[src/rtl/seg_pattern_decoder_pkg.sv]
// Shared types and glyph table for the seven-segment pattern decoder.
package seg_pkg;

    localparam int SEG_W     = 7;
    // Result index width; matches the default six-position display.
    localparam int SEG_IDX_W = 3;

    // Active-high glyphs, entry i is the pattern for hex value i.
    localparam logic [15:0][SEG_W-1:0] SEG_GLYPHS = {
        7'h71, 7'h79, 7'h5E, 7'h39, 7'h7C, 7'h77, 7'h6F, 7'h7F,
        7'h07, 7'h7D, 7'h6D, 7'h66, 7'h4F, 7'h5B, 7'h06, 7'h3F
    };

    typedef struct packed {
        logic [3:0]           digit;
        logic [SEG_IDX_W-1:0] idx;
        logic                 legal;
    } seg_result_t;

endpackage

[src/rtl/seg_glyph_lookup.sv]
// Combinational reverse lookup: active-high segment pattern to hex digit.
module seg_glyph_lookup
    import seg_pkg::*;
(
    input  logic [SEG_W-1:0] pat,
    output logic [3:0]       digit,
    output logic             legal
);

    always_comb begin
        digit = 4'd0;
        legal = 1'b0;
        for (int i = 0; i < 16; i++) begin
            if (pat == SEG_GLYPHS[i]) begin
                digit = 4'(i);
                legal = 1'b1;
            end
        end
    end

endmodule

[src/rtl/seg_pattern_decoder.sv]
// Monitors HEX display segment drives, debounces each position and emits
// decoded digits over valid/ready. Optional SEG_ERR_COUNT_EN adds err_count.
module seg_pattern_decoder
    import seg_pkg::*;
#(
    parameter  int NUM_DIGITS = 6,
    parameter  int STABLE_CNT = 3,
    localparam int IDX_W      = $clog2(NUM_DIGITS)
) (
    input  logic             clk,
    input  logic             reset_n,
    input  logic [SEG_W-1:0] seg_in,
    input  logic             seg_strobe,
    input  logic [IDX_W-1:0] seg_idx,
    output logic             out_valid,
    input  logic             out_ready,
    output logic [3:0]       out_digit,
    output logic [IDX_W-1:0] out_idx,
    output logic             out_legal,
    output logic             overflow
`ifdef SEG_ERR_COUNT_EN
    ,
    output logic [7:0]       err_count
`endif
);

    localparam logic [IDX_W:0] NUM_D  = (IDX_W + 1)'(NUM_DIGITS);
    localparam logic [3:0]     STABLE = 4'(STABLE_CNT);

    logic [SEG_W-1:0]  hist_p0 [NUM_DIGITS];
    logic [3:0]        cnt_p0  [NUM_DIGITS];

    logic [SEG_W-1:0]  pat_p0;
    logic              in_range_p0;
    logic              same_p0;
    logic              acc_p0;
    logic [3:0]        dig_p0;
    logic              leg_p0;
    seg_result_t       res_p0;

    seg_result_t       out_res_p1;
    logic              vld_p1;
    seg_result_t       skid_p1;
    logic              skid_vld_p1;
    logic              ovf_p1;
    logic              xfer_p1;

    // Stage 0: capture, history compare and accept decision
    always_comb begin
        pat_p0      = ~seg_in;
        in_range_p0 = seg_strobe && ({1'b0, seg_idx} < NUM_D);
        same_p0     = 1'b0;
        acc_p0      = 1'b0;
        if (in_range_p0) begin
            same_p0 = (pat_p0 == hist_p0[seg_idx]);
            // Accept only on the strobe that brings the count up to STABLE.
            acc_p0  = same_p0 ? (cnt_p0[seg_idx] == STABLE - 4'd1)
                              : (STABLE == 4'd1);
        end
    end

    always_ff @(posedge clk or negedge reset_n) begin
        if (!reset_n) begin
            for (int i = 0; i < NUM_DIGITS; i++) begin
                hist_p0[i] <= '0;
                cnt_p0[i]  <= 4'd0;
            end
        end else if (in_range_p0) begin
            if (same_p0) begin
                if (cnt_p0[seg_idx] < STABLE)
                    cnt_p0[seg_idx] <= cnt_p0[seg_idx] + 4'd1;
            end else begin
                hist_p0[seg_idx] <= pat_p0;
                cnt_p0[seg_idx]  <= 4'd1;
            end
        end
    end

    seg_glyph_lookup u_lookup (
        .pat   (pat_p0),
        .digit (dig_p0),
        .legal (leg_p0)
    );

    always_comb begin
        res_p0.digit = dig_p0;
        res_p0.idx   = SEG_IDX_W'(seg_idx);
        res_p0.legal = leg_p0;
    end

    // Stage 1: output register with one-entry skid behind it
    assign xfer_p1 = vld_p1 && out_ready;

    always_ff @(posedge clk or negedge reset_n) begin
        if (!reset_n) begin
            vld_p1      <= 1'b0;
            out_res_p1  <= '0;
            skid_vld_p1 <= 1'b0;
            skid_p1     <= '0;
            ovf_p1      <= 1'b0;
        end else if (!vld_p1) begin
            if (acc_p0) begin
                out_res_p1 <= res_p0;
                vld_p1     <= 1'b1;
            end
        end else if (xfer_p1) begin
            if (skid_vld_p1) begin
                out_res_p1 <= skid_p1;
                if (acc_p0)
                    skid_p1 <= res_p0;
                else
                    skid_vld_p1 <= 1'b0;
            end else if (acc_p0) begin
                out_res_p1 <= res_p0;
            end else begin
                vld_p1 <= 1'b0;
            end
        end else if (acc_p0) begin
            if (!skid_vld_p1) begin
                skid_p1     <= res_p0;
                skid_vld_p1 <= 1'b1;
            end else begin
                ovf_p1 <= 1'b1;
            end
        end
    end

    assign out_valid = vld_p1;
    assign out_digit = out_res_p1.digit;
    assign out_idx   = out_res_p1.idx[IDX_W-1:0];
    assign out_legal = out_res_p1.legal;
    assign overflow  = ovf_p1;

`ifdef SEG_ERR_COUNT_EN
    logic [7:0] err_cnt_p1;

    // Counts every accepted illegal pattern, including ones later dropped.
    always_ff @(posedge clk or negedge reset_n) begin
        if (!reset_n)
            err_cnt_p1 <= 8'd0;
        else if (acc_p0 && !leg_p0 && err_cnt_p1 != 8'hFF)
            err_cnt_p1 <= err_cnt_p1 + 8'd1;
    end

    assign err_count = err_cnt_p1;
`endif

endmodule

[config.mk]
export PLATFORM = asap7
export DESIGN_NAME = seg_pattern_decoder
export DESIGN_NICKNAME = d
export VERILOG_FILES = /design/src/rtl/seg_pattern_decoder_pkg.sv /design/src/rtl/seg_glyph_lookup.sv /design/src/rtl/seg_pattern_decoder.sv
export SDC_FILE = /design/constraint.sdc
export NUM_CORES = 1
export LEC_CHECK = 0
export BUFFER_PORTS_ARGS = -buffer_cell BUFx4_ASAP7_75t_R
export CORE_MARGIN = 1
export CORE_UTILIZATION = 56
export CORNER = TC
export CTS_CLUSTER_SIZE = 30
export DETAILED_ROUTE_END_ITERATION = 7
export PLACE_DENSITY = 0.81
export SLEW_MARGIN = 20
export SYNTH_ARGS = -nofsm -noshare
export SYNTH_HDL_FRONTEND = slang
export SYNTH_SLANG_ARGS = --single-unit
export TNS_END_PERCENT = 50
[constraint.sdc]
# times in ps, capacitances in fF
create_clock -name clk -period 354 [get_ports clk]
set_input_delay 17.7 -clock clk [delete_from_list [all_inputs] [get_ports clk]]
set_output_delay 17.7 -clock clk [all_outputs]
set_load 1 [all_outputs]
==> summary.txt, run 1 <==
number of warnings issued by yosys -> 1
slack of the worst reg-to-reg path -> -10 ps
total power per unit cell area -> 7710 nW/um2
Max Clk Rate -> 2750 MHz
type of the most critical hold path -> in2async
launching element type of the critical path -> flip-flop
layout cell share with drive strength beyond 1 -> 37.3%
Root Buffer Master -> BUFx4_ASAP7_75t_R
initial DRC count -> 79
vias in the first global route -> 5218
Sw Share -> 34.1%
H-tree depth reported by CTS -> 3
Util after Layout -> 69.3%
fill cell instance count of the final layout -> 621
number of buffers created by CTS -> 9
Wirelength per Cell -> 2.18 um
die boundary height -> 13.6 um
proportion of register bits with asynchronous set or reset after synthesis -> 100%
pin count of the biggest net entering global routing -> 86
IO Port Bufs -> 23
run status -> finished, violations left
I/O pins -> 24
critical path type -> reg2reg
Leakage -> 69.6 nW
hold_ws -> -6.26 ps
number of distinct library cells after synthesis -> 48
antenna cells -> 0
total via count after detailed routing -> 5688
Post-synth top cells -> DFFASRHQNx1_ASAP7_75t_R (85), OA21x2_ASAP7_75t_R (58), AOI21x1_ASAP7_75t_R (47)
Compound-Gate Fraction of Synth Area -> 30.3%
initial cell density of the core -> 57.9%
total length of routed wires -> 1.65 mm
number of clock sinks -> 85
final setup violation count -> 18
weighted congestion at the end of routability-driven global placement -> 0.586
pre-CTS setup slack -> -27.7 ps
layout-stage area growth over the synthesis result -> 19.8%
minimum period implied by the final worst setup slack -> 364 ps
GRT Util Overall -> 11.4%
Final Power -> 0.700 mW
total half-perimeter wirelength after legalization and detailed placement -> 1.23 mm
Comb pwr share -> 30.8%
data required time of the worst path -> 403 ps
critical path endpoint category -> flip-flop
First-pass DRT Iterations -> 4
IR Drop Worst-Case VDD -> 2.98 mV
sequential group share of total power -> 44.5%
clock transition time at the flip-flop clock pins of the worst setup and hold paths -> 28 ps
Bufs on Longest Clock Path -> 2
area leader, netlist -> DFFASRHQNx1_ASAP7_75t_R
final net count -> 685
total die area -> 186 um2
number of nets still failing antenna checks after routing -> 0
Syn Std Cell Area -> 75.8 um2
share of the yosys chip area belonging to registers -> 42.5%
unrepaired setup endpoints after global routing -> true
count leader, synth -> DFFASRHQNx1_ASAP7_75t_R
main combinational cell family by area after synthesis -> compound AO/OA/AOI/OAI gates
final-report hold violation count -> 3
slew at the pin with the worst max-slew slack -> 227 ps
average size of a mapped cell -> 0.149 um2
clock network fraction of total power -> 24.6%
internal cell power -> 0.461 mW
switching power summed over all nets -> 0.239 mW
global-route wire length before repair -> 2.64 mm
Max Cap Violations -> 0
post-route clock period utilization -> 103%
synthesized-area fraction occupied by adder cells -> 0%
critical-path maximum fanout -> 8
Cells after Synth -> 510
worst-case setup margin in the final layout -> -9.58 ps
total overflow reported by the global router -> 0
clock network latency to the later pin of the worst-skew pair -> 67 ps
violated checks -> hold timing, setup timing
detail-routed via count per cell -> 7.48
clock tree from TritonCTS -> done
final slew viol count -> 0
post-synthesis xor/xnor area fraction -> 0.865%
number of rows created at floorplan -> 42
synthesized-area fraction occupied by and/or/nand/nor cells -> 19.4%
biggest area contributors in the synthesized netlist -> DFFASRHQNx1_ASAP7_75t_R (42%), OA21x2_ASAP7_75t_R (7.8%), AOI21x1_ASAP7_75t_R (7.2%)
total DRC errors in the routed layout -> 0
area share of the largest cell type after synthesis -> 42.5%
arrival time of the worst setup path -> 413 ps
die extent in x -> 13.6 um
Slew headroom -> 29.1%
number of synthesized register bits -> 85
flip-flop cell with the highest count after synthesis -> DFFASRHQNx1_ASAP7_75t_R
worst setup skew after layout -> 5.01 ps
Floorplan Core Area -> 131 um2
[worst paths after layout]
kind / end / cells after the start / from
hold / removal: out_legal / 2 / reset_n
setup reg to reg: skid_p1[1] / 10 / hist_p0[9]
setup / recovery: skid_p1[1] / 10 / hist_p0[9]
hold reg to reg: overflow / 1 / overflow
max in group asynchronous: hist_p0[24] / 2 / reset_n
min in group clk: hist_p0[29] / 3 / seg_in[1]
[sequential cells by signal (all words and copies together) (netlist names)]
| register | count |
|---|---|
| skid_p1 | 8 |
| skid_vld_p1 | 1 |
| out_valid | 1 |
| out_idx | 3 |
| out_digit | 4 |
| out_legal | 1 |
| overflow | 1 |
| cnt_p0 | 24 |
| hist_p0 | 42 |
[through the flow]
step / hold slack (ps) / TNS (ps) / cell area [um2] / cells
after floorplan: -3.46 / -31.3 / 79.6 / 594
after global placement: 44.1 / -855 / 86.7 / 726
after detailed placement: 44.5 / -1109 / 86.7 / 726
after CTS: 1.48 / -105 / 90.3 / 760
after global routing: 0.759 / -281 / 90.8 / 760
final: -6.26 / -88.5 / 90.8 / 760
[cell families after synthesis]
kind of cell           after synthesis
XOR/XNOR                             4
AND/OR/NAND/NOR                    155
buffers and inverters               73
AO/OA/AOI/OAI                      192
other                                1
flip-flops                          85
[repair_timing]
| item | CTS | global route |
|---|---|---|
| endpoints found under the hold margin | 122 | 0 |
| gates resized for setup | 4 | 11 |
| endpoints found under the setup margin | 70 | 67 |
| cloned | 0 | 0 |
| setup buffers | 2 | 0 |
| pin swaps | 22 | 9 |
| hold buffers | 16 | 0 |
[per-layer routing]
layer	GRT usage [%]	wire length, um	up-vias
M5	2.74	28	0
M4	2.12	203	23
M7	0	0	-
M3	23.7	848	420
M6	0	0	0
M2	27.0	574	3199
M1	-	-	2046
[power groups by stage]
stage	Clock, mW	Sequential (mW)	Combinational (mW)
floorplan	0	0.314	0.162
global route	0.182	0.314	0.225
detailed placement	0	0.319	0.207
CTS	0.173	0.311	0.213
global placement	0	0.318	0.204
finish	0.172	0.312	0.216
[worst max-delay path, cell delays in order (launching register included)]
cell and delay [ps]:
DFFASRHQNx1_ASAP7_75t_R 66, OR2x2_ASAP7_75t_R 26, OAI21x1_ASAP7_75t_R 11, AO222x2_ASAP7_75t_R 44
AND2x2_ASAP7_75t_R 21, OR5x1_ASAP7_75t_R 51, BUFx3_ASAP7_75t_R 25, OR5x1_ASAP7_75t_R 41
BUFx6f_ASAP7_75t_R 25, NAND2x1_ASAP7_75t_R 12, OA21x2_ASAP7_75t_R 24
[layout by cell type (no fill, tap or decap), drive strengths merged, types with 6 or more instances in the layout]
master       n
OR3         16
AOI21       47
AO221        6
OA21        58
BUF        116
NAND2       27
TIEHI       85
OAI21       14
OR2         13
AND4         9
DFFASRHQN   85
INV         38
OAI22       12
AOI22        8
AND3        15
AND2        31
NOR2        25
AO21        20
[layout make-up]
type | count | area, um2 | area share, %
multi-input combinational | 351 | 39.0 | 43.0
tap | 84 | 2.45 | 2.70
clock inverter | 6 | 0.744 | 0.819
clock buffer | 10 | 1.12 | 1.24
inverter | 33 | 1.53 | 1.69
timing repair buffer | 106 | 10.0 | 11.0
tie | 85 | 3.72 | 4.09
sequential | 85 | 32.2 | 35.5
No activity file was read; power rests on OpenSTA's default activity.
==> run 2, diff against run 1 <==
==> constraint.sdc (replaced) <==
# times in ps, capacitances in fF
create_clock -name clk -period 354 [get_ports clk]
set_input_delay 70.8 -clock clk [delete_from_list [all_inputs] [get_ports clk]]
set_output_delay 70.8 -clock clk [all_outputs]
set_load 1 [all_outputs]
==> run 2 against run 1 <==
Net effect: the run ends with setup timing unresolved; clock power rose by 7%; non-clock buffer count is 12 lower; core utilization rose by 0.20 points; sequential share of layout area is 0.10 points lower; clock skew rose by 0.075 ps; critical path depth up 2; critical endpoint is now skid_p1[7]; largest cell class unchanged; largest power group unchanged.
==> summary.txt, run 2 (synthesized netlist as in run 1, its figures left out) <==
layout-stage area growth over the synthesis result -> 20.1%
Regs by FF count -> hist_p0 x42, cnt_p0 x24, skid_p1 x8
pre-CTS setup slack -> -91.9 ps
final setup violation count -> 27
total die area -> 186 um2
final slew viol count -> 0
Util after Layout -> 69.5%
weighted congestion at the end of routability-driven global placement -> 0.599
final net count -> 675
I/O pins -> 24
M4 WL -> 210 um
total DRC errors in the routed layout -> 0
M3 Routed Length -> 847 um
total half-perimeter wirelength after legalization and detailed placement -> 1.18 mm
Max Cap Violations -> 0
violated checks -> setup timing
M2 Wirelength -> 557 um
initial DRC count -> 138
Placed Instance Area -> 87.2 um2
type of the most critical hold path -> in2reg
clock tree from TritonCTS -> done
critical path endpoint category -> flip-flop
total length of routed wires -> 1.64 mm
unrepaired setup endpoints after global routing -> true
slew at the pin with the worst max-slew slack -> 217 ps
Root Buffer Master -> BUFx4_ASAP7_75t_R
layout cell share with drive strength beyond 1 -> 36.6%
Wirelength per Cell -> 2.19 um
Max Clk Rate -> 2720 MHz
detail-routed via count per cell -> 7.50
post-route design area -> 91.1 um2
clock network latency to the later pin of the worst-skew pair -> 67 ps
pin count of the biggest net entering global routing -> 86
max FFs per register -> 42
die extent in x -> 13.6 um
antenna cells -> 0
aggregate negative setup slack -> -143 ps
Bufs on Longest Clock Path -> 2
IR Drop Worst-Case VDD -> 3.32 mV
clock transition time at the flip-flop clock pins of the worst setup and hold paths -> 29 ps
Floorplan Core Area -> 131 um2
number of rows created at floorplan -> 42
top library cells by usage in the layout, fill and taps aside -> DFFASRHQNx1_ASAP7_75t_R (85), TIEHIx1_ASAP7_75t_R (85), OA21x2_ASAP7_75t_R (58)
launching element type of the critical path -> primary input
number of nets still failing antenna checks after routing -> 0
GRT Util Overall -> 11.1%
Slew headroom -> 32.1%
die boundary height -> 13.6 um
First-pass DRT Iterations -> 4
final-report hold violation count -> 0
arrival time of the worst setup path -> 417 ps
most flop-heavy register -> hist_p0
worst-case setup margin in the final layout -> -13.8 ps
total power per unit cell area -> 7810 nW/um2
worst setup skew after layout -> 5.08 ps
vias in the first global route -> 5123
IO Port Bufs -> 23
minimum period implied by the final worst setup slack -> 368 ps
critical path type -> in2reg
Hold Buf Count CTS -> 0
critical-path maximum fanout -> 18
data required time of the worst path -> 403 ps
total overflow reported by the global router -> 0
post-route clock period utilization -> 104%
total via count after detailed routing -> 5626
number of buffers created by CTS -> 9
Leakage -> 70.6 nW
number of clock sinks -> 85
H-tree depth reported by CTS -> 3
run status -> finished, violations left
initial cell density of the core -> 57.9%
global-route wire length before repair -> 2.59 mm
run 2: cell count changes in the layout (fill, tap and decap cells not counted), moves of 2 or more:
cell,previous run,this run
BUFx4f_ASAP7_75t_R,0,3
BUFx2_ASAP7_75t_R,16,0
NAND2x2_ASAP7_75t_R,0,2
INVx3_ASAP7_75t_R,3,1
BUFx3_ASAP7_75t_R,58,55
BUFx6f_ASAP7_75t_R,8,13
NAND2x1_ASAP7_75t_R,27,25
run 2: final timing paths:
kind,start,endpoint,slack [ps],cells past startpoint
worst max-delay path,seg_idx[0],skid_p1[7],-14,12
worst min-delay path,seg_in[0],hist_p0[0],27,2
worst max register to register,hist_p0[37],skid_p1[7],-13,10
worst min register to register,cnt_p0[1],cnt_p0[1],57,1
max in group asynchronous,reset_n,cnt_p0[0],264,1
min in group asynchronous,reset_n,out_digit[1],38,1
run 2: power by group:
group,switching (mW),leakage [nW],internal (mW)
Sequential,0.0246,15.6,0.286
Combinational,0.109,52.8,0.108
Clock,0.107,2.27,0.0774
Total,0.240,70.6,0.471
run 2: metal layers:
| metal | part of all wire (%) | track usage, % |
|---|---|---|
| M3 | 52 | 23.6 |
| M2 | 34 | 26.1 |
| M6 | 0 | 0 |
| M4 | 13 | 2.23 |
| M5 | 1.6 | 2.15 |
| M7 | 0 | 0 |
run 2: worst max-delay path: stages:
cell and delay (ps):
BUFx4f_ASAP7_75t_R 29, BUFx3_ASAP7_75t_R 32, OR2x2_ASAP7_75t_R 21, OAI21x1_ASAP7_75t_R 13, AO22x1_ASAP7_75t_R 30, AO22x1_ASAP7_75t_R 27, OR5x1_ASAP7_75t_R 55, BUFx3_ASAP7_75t_R 25
OR5x1_ASAP7_75t_R 41, BUFx6f_ASAP7_75t_R 25, NAND2x1_ASAP7_75t_R 13, OA21x2_ASAP7_75t_R 23
run 2: timing repair:
action,4_1_cts,5_1_grt
gates resized for setup,10,7
cloned,3,1
pin swaps,16,22
setup endpoints to repair,74,59
setup buffers,2,4
run 2: layout make-up:
class / count / area, um2
Multi-Input combinational cell: 353 / 39.5
Tie cell: 85 / 3.72
Clock inverter: 5 / 0.685
Clock buffer: 11 / 1.33
Sequential cell: 85 / 32.2
Timing Repair Buffer: 94 / 9.56
Fill cell: 634 / 40.0
Tap cell: 84 / 2.45
Inverter: 33 / 1.59
run 2: per-stage QoR:
stage                     cells  hold WS, ps  power (mW)
after floorplan             594         49.6       0.479
after global placement      724         56.4       0.520
after detailed placement    724         57.2       0.525
after CTS                   745         25.4       0.708
after global routing        750         23.7       0.732
final                       750         26.8       0.712
==> run 3, diff against run 2 <==
--- a/config.mk
+++ b/config.mk
@@ -5,13 +5,14 @@
 export SDC_FILE = /design/constraint.sdc
 export NUM_CORES = 1
 export LEC_CHECK = 0
+export ABC_AREA = 1
 export BUFFER_PORTS_ARGS = -buffer_cell BUFx4_ASAP7_75t_R
 export CORE_MARGIN = 1
-export CORE_UTILIZATION = 56
+export CORE_UTILIZATION = 57
 export CORNER = TC
 export CTS_CLUSTER_SIZE = 30
 export DETAILED_ROUTE_END_ITERATION = 7
-export PLACE_DENSITY = 0.81
+export PLACE_DENSITY = 0.82
 export SLEW_MARGIN = 20
 export SYNTH_ARGS = -nofsm -noshare
 export SYNTH_HDL_FRONTEND = slang
==> run 3 against run 2 <==
Net effect: the flow now finishes without violations; non-clock buffer count is 6 higher; synthesized cell count is 22% higher; count of clock-buffer cells in the layout is 1 lower; final cell count is 18% higher; flip-flop and latch count stayed put; setup slack better by 15 ps; core utilization is 1.6 points lower; register-to-register slack better by 17 ps; via count is 7.6% higher; first-iteration DRC count is 12% lower; global-route usage hardly changed; largest cell class unchanged.
==> summary.txt, run 3 <==
clock tree from TritonCTS -> done
Wirelength per Cell -> 1.95 um
proportion of register bits with asynchronous set or reset after synthesis -> 100%
pin count of the biggest net entering global routing -> 86
slack of the worst reg-to-reg path -> 4 ps
aggregate negative setup slack -> 0 ps
Regs by FF count -> hist_p0 x42, cnt_p0 x24, skid_p1 x8
area share of the largest cell type after synthesis -> 37.7%
count leader, synth -> OAI21x1_ASAP7_75t_R
Final Power -> 0.771 mW
Max Clk Rate -> 2830 MHz
slew at the pin with the worst max-slew slack -> 231 ps
number of buffers created by CTS -> 9
total power per unit cell area -> 7660 nW/um2
Placed Instance Area -> 98.4 um2
biggest area contributors in the synthesized netlist -> DFFASRHQNx1_ASAP7_75t_R (38%), OAI21x1_ASAP7_75t_R (12%), NAND2x1_ASAP7_75t_R (9.1%)
total via count after detailed routing -> 6052
die extent in x -> 14.2 um
critical path type -> in2reg
First-pass DRT Iterations -> 4
data required time of the worst path -> 400 ps
final setup violation count -> 0
launching element type of the critical path -> primary input
area leader, netlist -> DFFASRHQNx1_ASAP7_75t_R
post-route clock period utilization -> 99.6%
critical-path maximum fanout -> 10
flip-flop cell with the highest count after synthesis -> DFFASRHQNx1_ASAP7_75t_R
H-tree depth reported by CTS -> 3
Bufs on Longest Clock Path -> 2
clock network latency to the later pin of the worst-skew pair -> 67 ps
hold worst-path end -> hist_p0[25]
Leakage -> 75.6 nW
clock transition time at the flip-flop clock pins of the worst setup and hold paths -> 29 ps
total die area -> 203 um2
most flop-heavy register -> hist_p0
initial DRC count -> 121
final-report hold violation count -> 0
launch point of the worst reg-to-reg path -> hist_p0[1]
vias in the first global route -> 5723
layout-stage area growth over the synthesis result -> 17.9%
run status -> completed
Util after Layout -> 67.9%
share of the yosys chip area belonging to registers -> 37.7%
Syn Std Cell Area -> 85.4 um2
total length of routed wires -> 1.72 mm
antenna cells -> 0
final slew viol count -> 0
initial cell density of the core -> 57.6%
hold_ws -> 25.3 ps
unrepaired setup endpoints after global routing -> true
detail-routed via count per cell -> 6.86
Floorplan Core Area -> 148 um2
total DRC errors in the routed layout -> 0
arrival time of the worst setup path -> 399 ps
average size of a mapped cell -> 0.138 um2
global-route wire length before repair -> 2.81 mm
critical path endpoint category -> flip-flop
I/O pins -> 24
IR Drop Worst-Case VDD -> 2.26 mV
max FFs per register -> 42
Cells after Synth -> 620
number of nets still failing antenna checks after routing -> 0
top library cells by usage in the layout, fill and taps aside -> OAI21x1_ASAP7_75t_R (91), DFFASRHQNx1_ASAP7_75t_R (85), TIEHIx1_ASAP7_75t_R (85)
post-route design area -> 101 um2
IO Port Bufs -> 23
R2R depth -> 14
Root Buffer Master -> BUFx4_ASAP7_75t_R
total overflow reported by the global router -> 0
minimum period implied by the final worst setup slack -> 353 ps
Hold Startpoint -> seg_in[4]
die boundary height -> 14.2 um
capture point of the worst reg-to-reg path -> hist_p0[24]
number of synthesized register bits -> 85
weighted congestion at the end of routability-driven global placement -> 0.634
number of rows created at floorplan -> 45
Post-synth top cells -> OAI21x1_ASAP7_75t_R (91), NAND2x1_ASAP7_75t_R (89), DFFASRHQNx1_ASAP7_75t_R (85)
number of warnings issued by yosys -> 1
Slew headroom -> 27.8%
number of distinct library cells after synthesis -> 41
total half-perimeter wirelength after legalization and detailed placement -> 1.35 mm
hold-critical path depth -> 2
fill cell instance count of the final layout -> 738
GRT Util Overall -> 11.1%
Max Cap Violations -> 0
most common cell after layout, fill and taps aside -> OAI21x1_ASAP7_75t_R
worst setup skew after layout -> 4.95 ps
layout cell share with drive strength beyond 1 -> 24.5%
type of the most critical hold path -> in2reg
final net count -> 801
number of clock sinks -> 85
==> run 3: changes by cell type after synthesis, moves of 31 or more <==
cell,before,now
OAI21x1_ASAP7_75t_R,14,91
NAND2x1_ASAP7_75t_R,27,89
OA21x2_ASAP7_75t_R,58,9
INVx1_ASAP7_75t_R,30,68
NOR2x1_ASAP7_75t_R,24,60
AOI21x1_ASAP7_75t_R,47,16
==> run 3: cell families (layout without fill, tap and decap cells) <==
| family | count (synthesis) | in the layout | share of synthesized area [%] |
|---|---|---|---|
| AO/OA/AOI/OAI | 170 | 170 | 22.7 |
| XOR/XNOR | 1 | 1 | 0.188 |
| buffers and inverters | 101 | 189 | 7.94 |
| flip-flops | 85 | 85 | 37.7 |
| other | 1 | 85 | 0.0512 |
| AND/OR/NAND/NOR | 262 | 262 | 31.4 |
==> run 3: timing repair <==
| item | in CTS | in global routing |
|---|---|---|
| setup endpoints to repair | 0 | 31 |
| resized for setup | 0 | 7 |
| setup buffers | 0 | 2 |
| hold buffers | 0 | 0 |
==> run 3: metrics by stage <==
stage / cells / setup slack (ps)
floorplan: 704 / -61.0
global route: 882 / -7.19
finish: 882 / 1.26
global placement: 864 / -62.5
CTS: 880 / 4.19
detailed placement: 864 / -66.0
==> run 3: worst max-delay path, stage by stage <==
cell	delay [ps]
BUFx4_ASAP7_75t_R	34
NOR2x2_ASAP7_75t_R	37
NAND2x1_ASAP7_75t_R	30
NOR2x1_ASAP7_75t_R	17
NOR2x1_ASAP7_75t_R	16
NAND3x1_ASAP7_75t_R	12
NAND2x1_ASAP7_75t_R	14
NOR2x1_ASAP7_75t_R	16
NAND2x2_ASAP7_75t_R	19
OAI21x1_ASAP7_75t_R	22
BUFx6f_ASAP7_75t_R	27
NAND2x2_ASAP7_75t_R	24
BUFx6f_ASAP7_75t_R	27
AOI21x1_ASAP7_75t_R	11
AOI21x1_ASAP7_75t_R	13
==> run 3: layout make-up <==
| cell class | count | area, um2 | share of cell area [%] |
|---|---|---|---|
| Sequential cell | 85 | 32.2 | 32.0 |
| Timing Repair Buffer | 100 | 10.0 | 9.95 |
| Clock inverter | 6 | 0.744 | 0.739 |
| Inverter | 73 | 3.53 | 3.51 |
| Tie cell | 85 | 3.72 | 3.69 |
| Tap cell | 90 | 2.62 | 2.61 |
| Multi-Input combinational cell | 433 | 46.7 | 46.4 |
| Clock buffer | 10 | 1.12 | 1.12 |
==> run 3: how the worst max path moves through the flow <==
stage | from | end | slack (ps) | depth (start not counted)
2_1_floorplan | seg_idx[1] | hist_p0[25] | -61 | 15
3_3_place_gp | seg_idx[0] | cnt_p0[12] | -63 | 13
3_5_place_dp | seg_idx[0] | cnt_p0[21] | -66 | 13
4_1_cts | hist_p0[1] | hist_p0[17] | 4 | 14
5_1_grt | hist_p0[1] | cnt_p0[4] | -7 | 14
6_report | seg_idx[1] | cnt_p0[4] | 1 | 15
==> run 3: where the power goes <==
group	internal, mW	total (mW)	switching [mW]
sequential	0.286	0.320	0.0344
combinational	0.111	0.277	0.166
clock	0.0666	0.174	0.107
total	0.463	0.771	0.307
==> run 3: routing by layer <==
| layer | wire length [um] | track usage (%) | vias up |
|---|---|---|---|
| M1 | - | - | 2272 |
| M2 | 587 | 24.5 | 3359 |
| M3 | 923 | 24.1 | 382 |
| M4 | 165 | 2.16 | 37 |
| M5 | 41 | 3.21 | 2 |
| M6 | 6 | 0 | 0 |
| M7 | 0 | 0 | - |
